$ cat src/rtl/trdemu_xchg.sv
// Emulator-side VG93 exchange block: captures trapped host VG accesses, hands them to
// the emulation code, releases the trap and optionally replays a response byte.
module trdemu_xchg #(
  parameter int REPLAY_TMO = 4096,
  parameter int TMO_W      = 12
) (
  input  logic       fclk,
  input  logic       rst_n,
  input  logic       trap_stb,
  input  logic       trap_wr,
  input  logic [1:0] trap_a,
  input  logic [7:0] trap_wdata,
  input  logic       emu_rd_stb,
  input  logic       emu_wr_stb,
  input  logic [1:0] emu_port,
  input  logic [7:0] emu_wdata,
  output logic [7:0] emu_rdata,
  input  logic       host_rd_stb,
  input  logic [1:0] host_a,
  output logic [7:0] host_rdata,
  output logic       host_rdata_oe,
  output logic       clr_nmi,
  output logic       busy,
  output logic       overrun
);

  typedef enum logic [1:0] {
    ST_IDLE    = 2'd0,
    ST_TRAPPED = 2'd1,
    ST_REPLAY  = 2'd2
  } state_e;

  localparam logic [TMO_W-1:0] TMO_LAST = TMO_W'(REPLAY_TMO - 1);

  state_e             state_q, state_d;
  logic               cap_wr_q, cap_wr_d;
  logic [1:0]         cap_a_q, cap_a_d;
  logic [7:0]         cap_data_q, cap_data_d;
  logic [7:0]         resp_q, resp_d;
  logic               resp_valid_q, resp_valid_d;
  logic               overrun_q, overrun_d;
  logic               clr_nmi_q, clr_nmi_d;
  logic [TMO_W-1:0]   tmo_q, tmo_d;

  logic               wr_p2_s;
  logic               wr_p3_s;
  logic               rd_p0_s;
  logic               ovr_set_s;

  assign wr_p2_s   = emu_wr_stb && (emu_port == 2'd2);
  assign wr_p3_s   = emu_wr_stb && (emu_port == 2'd3);
  assign rd_p0_s   = emu_rd_stb && (emu_port == 2'd0);
  assign ovr_set_s = (state_q == ST_TRAPPED) && trap_stb;

  // State and datapath registers
  always_ff @(posedge fclk or negedge rst_n) begin
    if (!rst_n) begin
      state_q      <= ST_IDLE;
      cap_wr_q     <= 1'b0;
      cap_a_q      <= 2'd0;
      cap_data_q   <= 8'd0;
      resp_q       <= 8'd0;
      resp_valid_q <= 1'b0;
      overrun_q    <= 1'b0;
      clr_nmi_q    <= 1'b0;
      tmo_q        <= '0;
    end else begin
      state_q      <= state_d;
      cap_wr_q     <= cap_wr_d;
      cap_a_q      <= cap_a_d;
      cap_data_q   <= cap_data_d;
      resp_q       <= resp_d;
      resp_valid_q <= resp_valid_d;
      overrun_q    <= overrun_d;
      clr_nmi_q    <= clr_nmi_d;
      tmo_q        <= tmo_d;
    end
  end

  // Next-state logic for the trap / release / replay sequence
  always_comb begin
    state_d      = state_q;
    cap_wr_d     = cap_wr_q;
    cap_a_d      = cap_a_q;
    cap_data_d   = cap_data_q;
    resp_d       = resp_q;
    resp_valid_d = resp_valid_q;
    tmo_d        = tmo_q;
    clr_nmi_d    = 1'b0;
    // a fresh overrun beats a same-cycle status read that would clear it
    overrun_d    = ovr_set_s ? 1'b1 : (rd_p0_s ? 1'b0 : overrun_q);

    case (state_q)
      ST_IDLE: begin
        if (trap_stb) begin
          cap_wr_d     = trap_wr;
          cap_a_d      = trap_a;
          cap_data_d   = trap_wdata;
          resp_valid_d = 1'b0;
          state_d      = ST_TRAPPED;
        end else begin
          state_d      = ST_IDLE;
        end
      end
      ST_TRAPPED: begin
        if (wr_p2_s) begin
          resp_d       = emu_wdata;
          resp_valid_d = 1'b1;
        end else begin
          resp_valid_d = resp_valid_q;
        end
        if (wr_p3_s) begin
          clr_nmi_d = 1'b1;
          if (emu_wdata[0] && !cap_wr_q && resp_valid_q) begin
            state_d = ST_REPLAY;
            tmo_d   = '0;
          end else begin
            state_d = ST_IDLE;
          end
        end else begin
          state_d = ST_TRAPPED;
        end
      end
      ST_REPLAY: begin
        if (trap_stb) begin
          cap_wr_d     = trap_wr;
          cap_a_d      = trap_a;
          cap_data_d   = trap_wdata;
          resp_valid_d = 1'b0;
          state_d      = ST_TRAPPED;
        end else if (host_rd_stb && (host_a == cap_a_q)) begin
          resp_valid_d = 1'b0;
          state_d      = ST_IDLE;
        end else if (tmo_q == TMO_LAST) begin
          resp_valid_d = 1'b0;
          state_d      = ST_IDLE;
        end else begin
          tmo_d        = tmo_q + {{(TMO_W-1){1'b0}}, 1'b1};
        end
      end
      default: begin
        state_d = ST_IDLE;
      end
    endcase
  end

  // Exchange port read mux
  always_comb begin
    emu_rdata = 8'hFF;
    case (emu_port)
      2'd0:    emu_rdata = {busy, overrun_q, resp_valid_q, cap_wr_q, 2'b00, cap_a_q};
      2'd1:    emu_rdata = cap_data_q;
      2'd2:    emu_rdata = resp_q;
      2'd3:    emu_rdata = 8'hFF;
      default: emu_rdata = 8'hFF;
    endcase
  end

  assign busy          = (state_q == ST_TRAPPED);
  assign overrun       = overrun_q;
  assign clr_nmi       = clr_nmi_q;
  assign host_rdata    = resp_q;
  assign host_rdata_oe = (state_q == ST_REPLAY) && (host_a == cap_a_q);

endmodule

$ cat config.mk
export PLATFORM = asap7
export DESIGN_NAME = trdemu_xchg
export DESIGN_NICKNAME = d
export VERILOG_FILES = /design/src/rtl/trdemu_xchg.sv
export SDC_FILE = /design/constraint.sdc
export NUM_CORES = 1
export LEC_CHECK = 0
export BUFFER_PORTS_ARGS = -buffer_cell BUFx2_ASAP7_75t_R
export CORE_MARGIN = 2
export CORE_UTILIZATION = 60
export CORNER = BC
export CTS_BUF_LIST = BUFx8_ASAP7_75t_R BUFx16f_ASAP7_75t_R
export CTS_CLUSTER_SIZE = 14
export DETAILED_ROUTE_END_ITERATION = 7
export PLACE_DENSITY = 0.87
export REMOVE_ABC_BUFFERS = 1
export SLEW_MARGIN = 20
export SYNTH_ARGS = -nofsm -noshare
export SYNTH_HDL_FRONTEND = slang
export SYNTH_SLANG_ARGS = --single-unit
$ cat constraint.sdc
# times in ps, capacitances in fF
create_clock -name fclk -period 550 [get_ports fclk]
set_input_delay 27.5 -clock fclk [delete_from_list [all_inputs] [get_ports fclk]]
set_output_delay 27.5 -clock fclk [all_outputs]
set_load 2 [all_outputs]
## After elaboration in Yosys (flattened, before gate mapping)

Cells that the tools add are included.

- Register bits: 36
- Input bits: 29
- Output and inout port bits: 20

- Multiplexer cells: 24
- Reduce and logical (&&, ||, !) cells: 19
- Equality and inequality tests: 15
- Add/sub/neg operators: 1

Operator list:

| cell | count |
|---|---|
| 12-bit two-way mux | 5 |
| 8-bit case mux with 4 select lines | 1 |
| 12-bit case mux with 2 select lines | 1 |
| 12-bit by 1-bit adder with 12-bit output (second input constant) | 1 |
| 12-bit == test (second input constant) | 1 |
| 1-bit two-way mux | 10 |
| 2-bit two-way mux | 5 |
| 1-bit logical AND | 8 |
| 2-bit inequality test (second input constant) | 4 |
| 2-bit == test (second input constant) | 3 |
| 2-bit by 1-bit inequality test with 1-bit output (second input constant) | 3 |
| 2-bit case mux with 3 select lines | 1 |
| 6-bit AND reduction | 1 |
| 2-bit by 1-bit == test with 1-bit output (second input constant) | 2 |
| 2-bit logical NOT | 2 |
| 4-bit inequality test (second input constant) | 1 |
| 2-bit AND reduction | 2 |
| 4-bit AND reduction | 1 |
| 2-bit nonzero test | 2 |
| 1-bit case mux with 3 select lines | 1 |
| 3-bit nonzero test | 1 |
| 2-bit == test | 1 |
| 2-bit OR reduction | 1 |
| 1-bit logical NOT | 1 |

## Logic depth before layout (Yosys ltp)

Gate-level depths: netlist of run 1.

- Depth in word-level cells: 6
- Depth in mapped cells: 7

## Worst setup path before layout of run 1

Ideal clock, no wire load.

- Path type: register to register
- Start: register tmo_q[1]
- End: register tmo_q[1]
- Stages on the path, launching flop included: 8
- Data arrival time: 177.6 ps
- Slack: 356.6 ps
- Path buffers: 2
- Cells stage by stage: DFFASRHQNx1 OR4x1 BUFx6f OR3x1 BUFx6f AND3x1 OA21x2 OAI22x1

- Cells in the longest elaborated chain, start to end: 5
- Elaborated cells on any way between the ends: 8

Ends and longest elaborated chain:

| element | RTL line | source |
|---|---|---|
| from (decl) | 43 | `logic [TMO_W-1:0] tmo_q, tmo_d;` |
| from (signal assigned) | 76 | `tmo_q <= tmo_d;` |
| 12-bit by 1-bit adder with 12-bit output | 138 | `tmo_d = tmo_q + {{(TMO_W-1){1'b0}}, 1'b1};` |
| 12-bit two-way mux | 134 | `end else if (tmo_q == TMO_LAST) begin` |
| 12-bit two-way mux | 131 | `end else if (host_rd_stb && (host_a == cap_a_q)) begin` |
| 12-bit two-way mux | 125 | `if (trap_stb) begin` |
| 12-bit case mux with 2 select lines | 93 | `case (state_q)` |

Parallel ways exist; a longest one is shown, timed or not. The select of a mux whose other input is x is not followed.
A chain may end at the register's enable or synchronous reset.

## Worst setup path after layout of run 1

- Start: register tmo_q[1]
- End: register tmo_q[3]

The elaborated chain is that of the path after synthesis.

==> results.ini, run 1 <==
[status]
status = finished, final reports clean

[timing]
max_freq_mhz = 4512
tns_ps = 0
maxSlewHeadroom_pct = 63.80
period_share_pct = 40.29
setup-violations-final = 0
rsz0062_at_grt = false
min_period_ps = 221.6
skew_ps = 1.745
hold_violations = 0
worst_slew_pin_slew_ps = 115.9
maxSlewViolCount = 0
fin_ws_ps = 328.4
fin_hold_ws_ps = 3.449

[clock_network]
hold_buffers = 0
cts-htree-levels = 2
cts_resized = 0
clk_pin_slew_ps = 12
cts_buffer_depth = 2
clock-sinks = 36
cts_tree = done
clockRootBuffer = BUFx8
clk_latency_ps = 36
cts_buffers = 5
cts_setup_buffers = 0

[routing]
avgRoutedWirePerCell_um = 1.830
dr.max_layer_used = M5
vias = 2282
wirelength_um = 644
m3_length_um = 305
routed_via_density = 6.483
drtIter0Drc = 96
m2Wirelength_um = 219
drc_errors = 0
drt_pass1_iterations = 3
drt.antenna.violating_nets = 0
wl_m4_um = 64

[critical_path]
critical_path_buf_inv_count = 0
reg2reg_depth = 5
cp_max_fo = 9
reg2reg_from = tmo_q[1]
crit_path_max_incr_delay_ps = 56
worstSetupEndpoint = tmo_q[3]
critPathKind = reg -> reg
crit_chain = OR4x1 -> OR3x1 -> AND4x2 -> OAI21x1 -> AO21x2
path_depth = 5
regToRegSetupSlack_ps = 328
startpoint = tmo_q[1]
path_delay_family = simple AND/OR/NAND/NOR gates
arrival_ps = 245
critPathCaptureType = flip-flop
r2r-end = tmo_q[3]
slowest_stage = DFFASRHQNx1
setup.worst_path.start_class = flip-flop
worstPathRequired_ps = 573

[flow_run]
drv_cap = 0

[global_routing]
grt_start_max_net_pins = 37
grt_pass1_wl_mm = 1.024
gr-total-overflow = 0
grt_usage_pct = 6.308
first_global_vias = 2114

[floorplanning]
fp.dieH_um = 11.18
die_x_um = 11.18
die-area_um2 = 125.0
rows = 26
start_util_pct = 61.83
ios = 49
core_area_um2 = 50.04

[synthesis]
postSynthCellCount = 218
yosysSeqAreaShare_pct = 44.11
synth.cell_area_um2 = 30.94
yosysWarnings = 1
synth-simple-area-share_pct = 25.26
synth_xor_xnor_area_share_pct = 2.121
synthAdderAreaFrac_pct = 0
async_reset_ff_share_pct = 100.0
synth_comb_area_leader = simple AND/OR/NAND/NOR gates
synth_ff_type = DFFASRHQNx1
yosysUniqueCellTypes = 37
synth-compound-area-share_pct = 21.35
synth_seq_cells = 36
syn_avg_cell_area_um2 = 0.1419

[final_layout]
stdcell_area_um2 = 37.70
nets = 328
drive_above_1_share_pct = 32.33
layoutNonFillerInstCount = 352
fillCellCount = 274
syn_to_final_growth_pct = 21.87
diodes = 0
register_area_um2 = 13.65
multiInputGateArea_um2 = 15.08

[place]
dpl_worst_slack_ps = 331.3
gp_congestion = 0.5611
dp_hpwl_um = 510.3
port_buffers = 48
placed_area_um2 = 36.65
dp.cells = 344

[pwr]
power.switching_w = 0.0001698
vdd_drop_max_uv = 2488
p_int_w = 0.0002920
swShare_pct = 36.77
p_leak_nw = 18.47
power_density_mw_per_mm2 = 12250
clock_power_share_pct = 16.9
p_seq_share_pct = 43.5
p_comb_share_pct = 39.7

[min_path]
hold_path.class = in -> reg

Yosys cell counts, types with 3 or more instances:
master | count | share of area [%]
AND2x2 | 9 | 2.5
AND3x1 | 5 | 1.4
AND4x1 | 6 | 2.0
AO21x1 | 27 | 7.6
AOI22x1 | 6 | 2.8
BUFx2 | 5 | 1.2
DFFASRHQNx1 | 36 | 44
INVx1 | 28 | 4.0
NAND2x1 | 13 | 3.7
NOR2x1 | 14 | 4.0
NOR3x1 | 3 | 1.6
OA21x2 | 14 | 4.6
OAI21x1 | 7 | 2.6
OR3x1 | 8 | 2.3
OR3x2 | 3 | 0.99
OR4x1 | 3 | 0.99
OR5x1 | 3 | 1.1
XNOR2x2 | 3 | 1.6
through the flow:
step	power (W)	utilization (%)
floorplan	0.0003384	-
finish	0.0004618	75.35
global placement	0.0003818	73.25
CTS	0.0004631	75.35
detailed placement	0.0003859	73.25
global route	0.0004766	75.35
layout by cell type, fill, tap and decap left out, types with 2 or more instances in the layout:
cell type    instances
BUFx2               48
DFFASRHQNx1         36
TIEHIx1             36
INVx1               29
AO21x1              27
OA21x2              14
NOR2x1              14
NAND2x1             13
AND2x2               9
OR3x1                8
OAI21x1              7
AOI22x1              6
AND4x1               6
AND3x1               5
BUFx8                5
INVx2                3
XNOR2x2              3
OR4x1                3
OR5x1                3
OR3x2                3
NOR3x1               3
OAI22x1              2
AOI21x1              2
AND4x2               2
kinds of logic (layout without fill, tap and decap cells):
logic type / after synthesis / in the layout
simple gates: 76 / 76
other cells: 1 / 36
compound gates: 62 / 62
xor+xnor: 4 / 4
flops: 36 / 36
buf+inv: 39 / 86
power groups by stage:
stage | registers [W] | clock network (W) | logic [W]
2_1_floorplan | 0.000195 | 0 | 0.000143
3_3_place_gp | 0.000201 | 0 | 0.000181
4_1_cts | 0.000200 | 0.0000786 | 0.000184
5_1_grt | 0.000203 | 0.0000812 | 0.000192
6_report | 0.000201 | 0.0000779 | 0.000183
3_5_place_dp | 0.000202 | 0 | 0.000184
layer usage:
layer / global-route usage, % / vias up
M7: 0 / -
M5: 3.550 / 0
M6: 0 / 0
M1: - / 873
M2: 13.15 / 1232
M4: 2.194 / 34
M3: 12.07 / 143
area by class of cell:
class / count / area share (%)
Clock inverter: 3 / 0.4640
Inverter: 30 / 3.558
Clock buffer: 5 / 2.320
Multi-Input combinational cell: 142 / 39.98
Tap cell: 52 / 4.022
Tie cell: 36 / 4.176
Sequential cell: 36 / 36.19
Timing Repair Buffer: 48 / 9.281
sequential cells by signal (all words and copies together), names as in the netlist:
| register | flops |
|---|---|
| cap_a_q | 2 |
| resp_valid_q | 1 |
| cap_data_q | 8 |
| state_q | 2 |
| cap_wr_q | 1 |
| host_rdata | 8 |
| tmo_q | 12 |
| clr_nmi | 1 |
| overrun | 1 |
how the worst min path moves through the flow:
| stage | from | slack [ps] | to | depth (start not counted) |
|---|---|---|---|---|
| 4_1_cts | trap_wdata[1] | 3 | cap_data_q[1] | 2 |
| 2_1_floorplan | rst_n | 11 | cap_a_q[0] | 0 |
| 3_3_place_gp | tmo_q[11] | 39 | tmo_q[11] | 1 |
| 3_5_place_dp | tmo_q[11] | 40 | tmo_q[11] | 1 |
| 5_1_grt | trap_wdata[1] | 3 | cap_data_q[1] | 2 |
| 6_report | trap_wdata[6] | 3 | cap_data_q[6] | 2 |
No activity file was read; power rests on OpenSTA's default activity.
==> run 2: changes to the inputs <==
--- a/config.mk
+++ b/config.mk
@@ -5,14 +5,15 @@
 export SDC_FILE = /design/constraint.sdc
 export NUM_CORES = 1
 export LEC_CHECK = 0
+export ABC_AREA = 1
 export BUFFER_PORTS_ARGS = -buffer_cell BUFx2_ASAP7_75t_R
 export CORE_MARGIN = 2
-export CORE_UTILIZATION = 60
+export CORE_UTILIZATION = 56
 export CORNER = BC
 export CTS_BUF_LIST = BUFx8_ASAP7_75t_R BUFx16f_ASAP7_75t_R
 export CTS_CLUSTER_SIZE = 14
 export DETAILED_ROUTE_END_ITERATION = 7
-export PLACE_DENSITY = 0.87
+export PLACE_DENSITY = 0.81
 export REMOVE_ABC_BUFFERS = 1
 export SLEW_MARGIN = 20
 export SYNTH_ARGS = -nofsm -noshare
==> constraint.sdc (replaced) <==
# times in ps, capacitances in fF
create_clock -name fclk -period 216 [get_ports fclk]
set_input_delay 10.8 -clock fclk [delete_from_list [all_inputs] [get_ports fclk]]
set_output_delay 10.8 -clock fclk [all_outputs]
set_load 2 [all_outputs]
==> results.ini, run 2 <==
[status]
status = finished, final reports clean  ; unchanged

[timing]
max_freq_mhz = 5092
setup-violations-final = 0  ; unchanged
skew_ps = 1.429  ; was 1.745 ps
fin_hold_ws_ps = 2.328  ; was 3.449 ps
period_share_pct = 90.93
worst_slew_pin_slew_ps = 117.3  ; was 115.9 ps
rsz0062_at_grt = false  ; unchanged
fin_ws_ps = 19.60  ; was 328.4 ps
maxSlewViolCount = 0  ; unchanged
maxSlewHeadroom_pct = 63.34  ; was 63.80%
min_period_ps = 196.4
hold_violations = 0  ; unchanged

[synthesis]
synth_ff_type = DFFASRHQNx1  ; unchanged
ys_top_cells_by_count = DFFASRHQNx1 (36), INVx1 (36), NOR2x1 (34), OAI21x1 (34), AO21x1 (33)  ; was DFFASRHQNx1 (36), INVx1 (28), AO21x1 (27)
synth_seq_cells = 36  ; unchanged
syn_avg_cell_area_um2 = 0.1334  ; was 0.1419 um^2
postSynthCellCount = 251  ; was 218
synth.cell_area_um2 = 33.49  ; was 30.94 um^2
yosysUniqueCellTypes = 26  ; was 37
yosysWarnings = 1  ; unchanged
yosysSeqAreaShare_pct = 40.75  ; was 44.11%
synth.area.top_cells = DFFASRHQNx1 (41%), OAI21x1 (12%), NOR2x1 (8.9%), AO21x1 (8.6%), NAND2x1 (5.0%)  ; was DFFASRHQNx1 (44%), AO21x1 (7.6%), OA21x2 (4.6%), INVx1 (4.0%), NOR2x1 (4.0%)
synth_top_area_cell = DFFASRHQNx1  ; unchanged
async_reset_ff_share_pct = 100.0  ; unchanged
synth.top_cell.area_share_pct = 40.75  ; was 44.11%

[pwr]
vdd_drop_max_uv = 6196  ; was 2488 uV
p_leak_nw = 20.98  ; was 18.47 nW
power_density_mw_per_mm2 = 23640  ; was 12250 mW/mm^2
total_power_w = 0.001027  ; was 0.0004618 W

[final_layout]
layoutNonFillerInstCount = 432  ; was 352
diodes = 0  ; unchanged
final_cell_mix = BUFx2 (88), INVx1 (38), DFFASRHQNx1 (36), TIEHIx1 (36)  ; was BUFx2 (48), DFFASRHQNx1 (36), TIEHIx1 (36)
largest-register = tmo_q  ; unchanged
final_common_cell = BUFx2  ; unchanged
drive_above_1_share_pct = 33.24  ; was 32.33%
post-route-util_pct = 74.95  ; was 75.35%
syn_to_final_growth_pct = 29.74  ; was 21.87%
nets = 404  ; was 328
largest_reg_flops = 12  ; unchanged

[floorplanning]
die_x_um = 11.73  ; was 11.18 um
start_util_pct = 57.77  ; was 61.83%
core_area_um2 = 57.97  ; was 50.04 um^2
die-area_um2 = 137.7  ; was 125.0 um^2
ios = 49  ; unchanged
rows = 28  ; was 26
fp.dieH_um = 11.73  ; was 11.18 um

[global_routing]
grt_pass1_wl_mm = 1.154  ; was 1.024 mm
first_global_vias = 2484  ; was 2114
gr-total-overflow = 0  ; unchanged
grt_start_max_net_pins = 37  ; unchanged
grt_usage_pct = 6.439  ; was 6.308%

[clock_network]
cts_buffer_depth = 2  ; unchanged
clk_pin_slew_ps = 11  ; was 12 ps
clockRootBuffer = BUFx8  ; unchanged
cts_buffers = 5  ; unchanged
cts-htree-levels = 2  ; unchanged
cts_tree = done  ; unchanged
clock-sinks = 36  ; unchanged
clk_latency_ps = 36  ; about the same

[critical_path]
setup.worst_path.start_class = flip-flop  ; unchanged
critPathCaptureType = output pin  ; was flip-flop
critical_path_buf_inv_count = 3  ; was 0
path_delay_family = buffers and inverters  ; was simple AND/OR/NAND/NOR gates
critPathKind = reg -> out  ; was reg -> reg
reg2reg_depth = 7  ; was 5
reg2reg_from = tmo_q[0]  ; was tmo_q[1]
worstPathRequired_ps = 205  ; was 573 ps
crit_path_max_incr_delay_ps = 53  ; was 56 ps
regToRegSetupSlack_ps = 21  ; was 328 ps
crit_chain = INVx1 -> NOR2x1 -> BUFx3 -> AND2x2 -> BUFx2  ; was OR4x1 -> OR3x1 -> AND4x2 -> OAI21x1 -> AO21x2
r2r-end = tmo_q[11]  ; was tmo_q[3]
cp_max_fo = 12  ; was 9
arrival_ps = 186  ; was 245 ps
slowest_stage = DFFASRHQNx1  ; unchanged

[routing]
wirelength_um = 716  ; was 644 um
drt_pass1_iterations = 4  ; was 3
routed_via_density = 6.019  ; was 6.483
drt.antenna.violating_nets = 0  ; unchanged
m2Wirelength_um = 234  ; was 219 um
wl_m4_um = 98  ; was 64 um
drtIter0Drc = 47  ; was 96
avgRoutedWirePerCell_um = 1.657  ; was 1.830 um
drc_errors = 0  ; unchanged
m3_length_um = 346  ; was 305 um
vias = 2600  ; was 2282

[place]
dp_hpwl_um = 503.9  ; was 510.3 um
port_buffers = 48  ; unchanged
gp_congestion = 0.5549  ; was 0.5611
dp.cells = 384  ; was 344
dpl_worst_slack_ps = 25.42  ; was 331.3 ps

[min_path]
hp-start = emu_wdata[1]  ; was trap_wdata[6]
hold_path.class = in -> reg  ; unchanged
min_path_cells = 3  ; was 2
min_to = host_rdata[1]  ; was cap_data_q[6]

[flow_run]
drv_cap = 0  ; unchanged

run 2: report_power, final:
group | switching [W] | total [W] | internal [W] | leakage, nW
registers | 0.0000775 | 0.000399 | 0.000322 | 3.94
logic | 0.000209 | 0.000412 | 0.000204 | 16.1
clock network | 0.0000880 | 0.000215 | 0.000128 | 0.946
total | 0.000374 | 0.00103 | 0.000653 | 21.0
run 2: repair_timing:
| item | CTS | global route |
|---|---|---|
| hold buffers | 38 | 2 |
| resized for setup | 0 | 0 |
| setup buffers | 0 | 0 |
| hold endpoints to repair | 55 | 2 |
run 2: final cells by class:
cell class,count,area (um^2)
Clock buffer,6,1.050
Multi-Input combinational cell,163,16.68
Fill cell,276,14.52
Tap cell,56,1.633
Tie cell,36,1.575
Timing Repair Buffer,94,6.998
Inverter,39,1.779
Clock inverter,2,0.08748
Sequential cell,36,13.65
run 2: cell families after synthesis:
group           synth area share (%)
simple gates                   23.03
other cells                   0.1306
compound gates                 25.82
xor+xnor                      0.9578
buf+inv                        9.316
flops                          40.75
run 2: worst register-to-register path, stage delays in order, from the launching register on:
cell and delay (ps):
DFFASRHQNx1 55, NOR2x2 17, NAND2x2 13, NOR2x2 14, NAND2x2 12, AOI21x1 41, OAI21x1 16, NAND2x1 13
run 2: per-layer routing:
layer  track usage (%)  vias up  part of all wire [%]
M5               2.642        0                   5.2
M2               12.14     1378                    33
M6                   0        0                     0
M3               12.78      180                    48
M1                   -     1013                     -
M7                   0        -                     0
M4               4.030       29                    14
run 2: per-stage QoR:
stage	cell area (um^2)	TNS (ps)
after global routing	43.45	0
after floorplan	33.68	-50.05
after global placement	39.40	0
after CTS	43.30	0
after detailed placement	39.40	0
final	43.45	0
run 2: worst max path at each step:
stage,startpoint,endpoint,depth (start not counted)
floorplan,state_q[0],tmo_q[11],6
global placement,tmo_q[0],tmo_q[9],7
detailed placement,tmo_q[5],tmo_q[11],7
CTS,state_q[0],host_rdata_oe,5
global route,state_q[0],host_rdata_oe,5
finish,state_q[0],host_rdata_oe,5
==> run 3: changes to the inputs <==
--- a/config.mk
+++ b/config.mk
@@ -7,10 +7,10 @@
 export LEC_CHECK = 0
 export ABC_AREA = 1
 export BUFFER_PORTS_ARGS = -buffer_cell BUFx2_ASAP7_75t_R
+export CAP_MARGIN = 20
 export CORE_MARGIN = 2
 export CORE_UTILIZATION = 56
 export CORNER = BC
-export CTS_BUF_LIST = BUFx8_ASAP7_75t_R BUFx16f_ASAP7_75t_R
 export CTS_CLUSTER_SIZE = 14
 export DETAILED_ROUTE_END_ITERATION = 7
 export PLACE_DENSITY = 0.81
==> results.ini, run 3 (same netlist as run 2, synthesis figures left out) <==
[status]
status = complete, but fails checks  ; was finished, final reports clean
violations = negative hold slack

[routing]
m2Wirelength_um = 225  ; was 234 um
wirelength_um = 687  ; was 716 um
drt_pass1_iterations = 3  ; was 4
drc_errors = 0  ; unchanged
routed_via_density = 5.973  ; was 6.019
drt.antenna.violating_nets = 0  ; unchanged
avgRoutedWirePerCell_um = 1.572  ; was 1.657 um
vias = 2610  ; was 2600
drtIter0Drc = 65  ; was 47
m3_length_um = 332  ; was 346 um
wl_m4_um = 93  ; was 98 um

[final_layout]
largest-register = tmo_q  ; unchanged
largest_reg_flops = 12  ; unchanged
final_cell_mix = BUFx2 (100), INVx1 (36), DFFASRHQNx1 (36), TIEHIx1 (36)  ; was BUFx2 (88), INVx1 (38), DFFASRHQNx1 (36), TIEHIx1 (36)
syn_to_final_growth_pct = 29.47  ; was 29.74%
layoutNonFillerInstCount = 437  ; was 432
register_area_um2 = 13.65  ; unchanged
stdcell_area_um2 = 43.36  ; was 43.45 um^2
final_common_cell = BUFx2  ; unchanged
nets = 409  ; was 404
drive_above_1_share_pct = 34.65  ; was 33.24%
multiInputGateArea_um2 = 16.68  ; unchanged
post-route-util_pct = 74.80  ; was 74.95%
diodes = 0  ; unchanged
fillCellCount = 263  ; was 276

[floorplanning]
rows = 28  ; unchanged
ios = 49  ; unchanged
core_area_um2 = 57.97  ; unchanged
die-area_um2 = 137.7  ; unchanged
start_util_pct = 57.77  ; unchanged
fp.dieH_um = 11.73  ; unchanged
die_x_um = 11.73  ; unchanged

[critical_path]
critPathCaptureType = output pin  ; unchanged
cp_max_fo = 12  ; unchanged
setup.worst_path.start_class = flip-flop  ; unchanged
critPathKind = reg -> out  ; unchanged
reg2reg_depth = 7  ; unchanged
arrival_ps = 192  ; was 186 ps
worstPathRequired_ps = 205  ; about the same

[clock_network]
cts_setup_buffers = 0  ; unchanged
clock-sinks = 36  ; unchanged
cts_buffers = 5  ; unchanged
clk_latency_ps = 37  ; was 36 ps
cts_buffer_depth = 2  ; unchanged
clk_pin_slew_ps = 25  ; was 11 ps
clockRootBuffer = BUFx2  ; was BUFx8
cts_tree = done  ; unchanged
cts-htree-levels = 2  ; unchanged

[timing]
maxSlewHeadroom_pct = 59.69  ; was 63.34%
tns_ps = 0  ; unchanged
maxSlewViolCount = 0  ; unchanged
period_share_pct = 93.86  ; was 90.93%
rsz0062_at_grt = false  ; unchanged
setup-violations-final = 0  ; unchanged
worst_slew_pin_slew_ps = 129.0  ; was 117.3 ps
skew_ps = 2.743  ; was 1.429 ps
fin_hold_ws_ps = -2.393  ; was 2.328 ps
hold_violations = 3  ; was 0
max_freq_mhz = 4933  ; was 5092 MHz
min_period_ps = 202.7  ; was 196.4 ps

[place]
placed_area_um2 = 39.40  ; unchanged
dp.cells = 384  ; unchanged
dp_hpwl_um = 503.9  ; unchanged
port_buffers = 48  ; unchanged
gp_congestion = 0.5549  ; unchanged

[pwr]
power_density_mw_per_mm2 = 22010  ; was 23640 mW/mm^2
p_leak_nw = 20.72  ; was 20.98 nW
total_power_w = 0.0009543  ; was 0.001027 W
vdd_drop_max_uv = 5280  ; was 6196 uV

[flow_run]
drv_cap = 0  ; unchanged

[global_routing]
gr-total-overflow = 0  ; unchanged
first_global_vias = 2481  ; was 2484
grt_usage_pct = 6.203  ; was 6.439%
grt_pass1_wl_mm = 1.129  ; was 1.154 mm
grt_start_max_net_pins = 37  ; unchanged

[min_path]
hold_path.class = in -> async  ; was in -> reg

[run 3: cell count changes in the layout (fill, tap and decap cells not counted), sizes merged]
cell and change:
BUF +7, INV -2
[run 3: area by class of cell]
class | count | share of cell area [%]
tap | 56 | 3.766
inverter | 39 | 4.102
timing repair buffer | 99 | 16.98
multi-input combinational | 163 | 38.47
sequential | 36 | 31.47
clock buffer | 8 | 1.580
tie | 36 | 3.631
[run 3: what timing repair did]
| item | in CTS | in global routing |
|---|---|---|
| hold endpoints to repair | 57 | 0 |
| gates resized for setup | 0 | 0 |
| hold buffers | 45 | 0 |
[run 3: worst max-delay path: stages, from the launching register on]
cell and delay [ps]:
DFFASRHQNx1 58, INVx1 19, NOR2x1 12, BUFx3 27, AND2x2 21, BUFx2 15
[run 3: metrics by stage]
stage / hold WS [ps] / setup WS, ps
finish: -2.393 / 13.27
global route: 0.1797 / 6.657
CTS: 3.108 / 14.46
detailed placement: 25.68 / 25.42
global placement: 25.48 / 28.85
floorplan: -6.104 / -7.039
[run 3: per-layer routing]
layer	track usage, %	share of wire [%]
M2	11.89	33
M3	12.23	48
M4	4.089	14
M5	2.222	5.1
M6	0	0
M7	0	0
[run 3: path summary, 6_finish.rpt]
check,end,slack [ps],start
worst min register to register,resp_valid_q,48,resp_valid_q
worst min-delay path,host_rdata[6],-2,rst_n
min in group fclk,state_q[0],6,emu_wr_stb
max in group asynchronous,tmo_q[3],184,rst_n
worst max-delay path,host_rdata_oe,13,state_q[0]
worst max register to register,tmo_q[11],19,tmo_q[0]
[run 3: where the power goes]
group	total (W)	internal (W)	switching (W)
sequential	0.000396	0.000319	0.0000765
clock	0.000146	0.0000637	0.0000825
combinational	0.000412	0.000205	0.000207
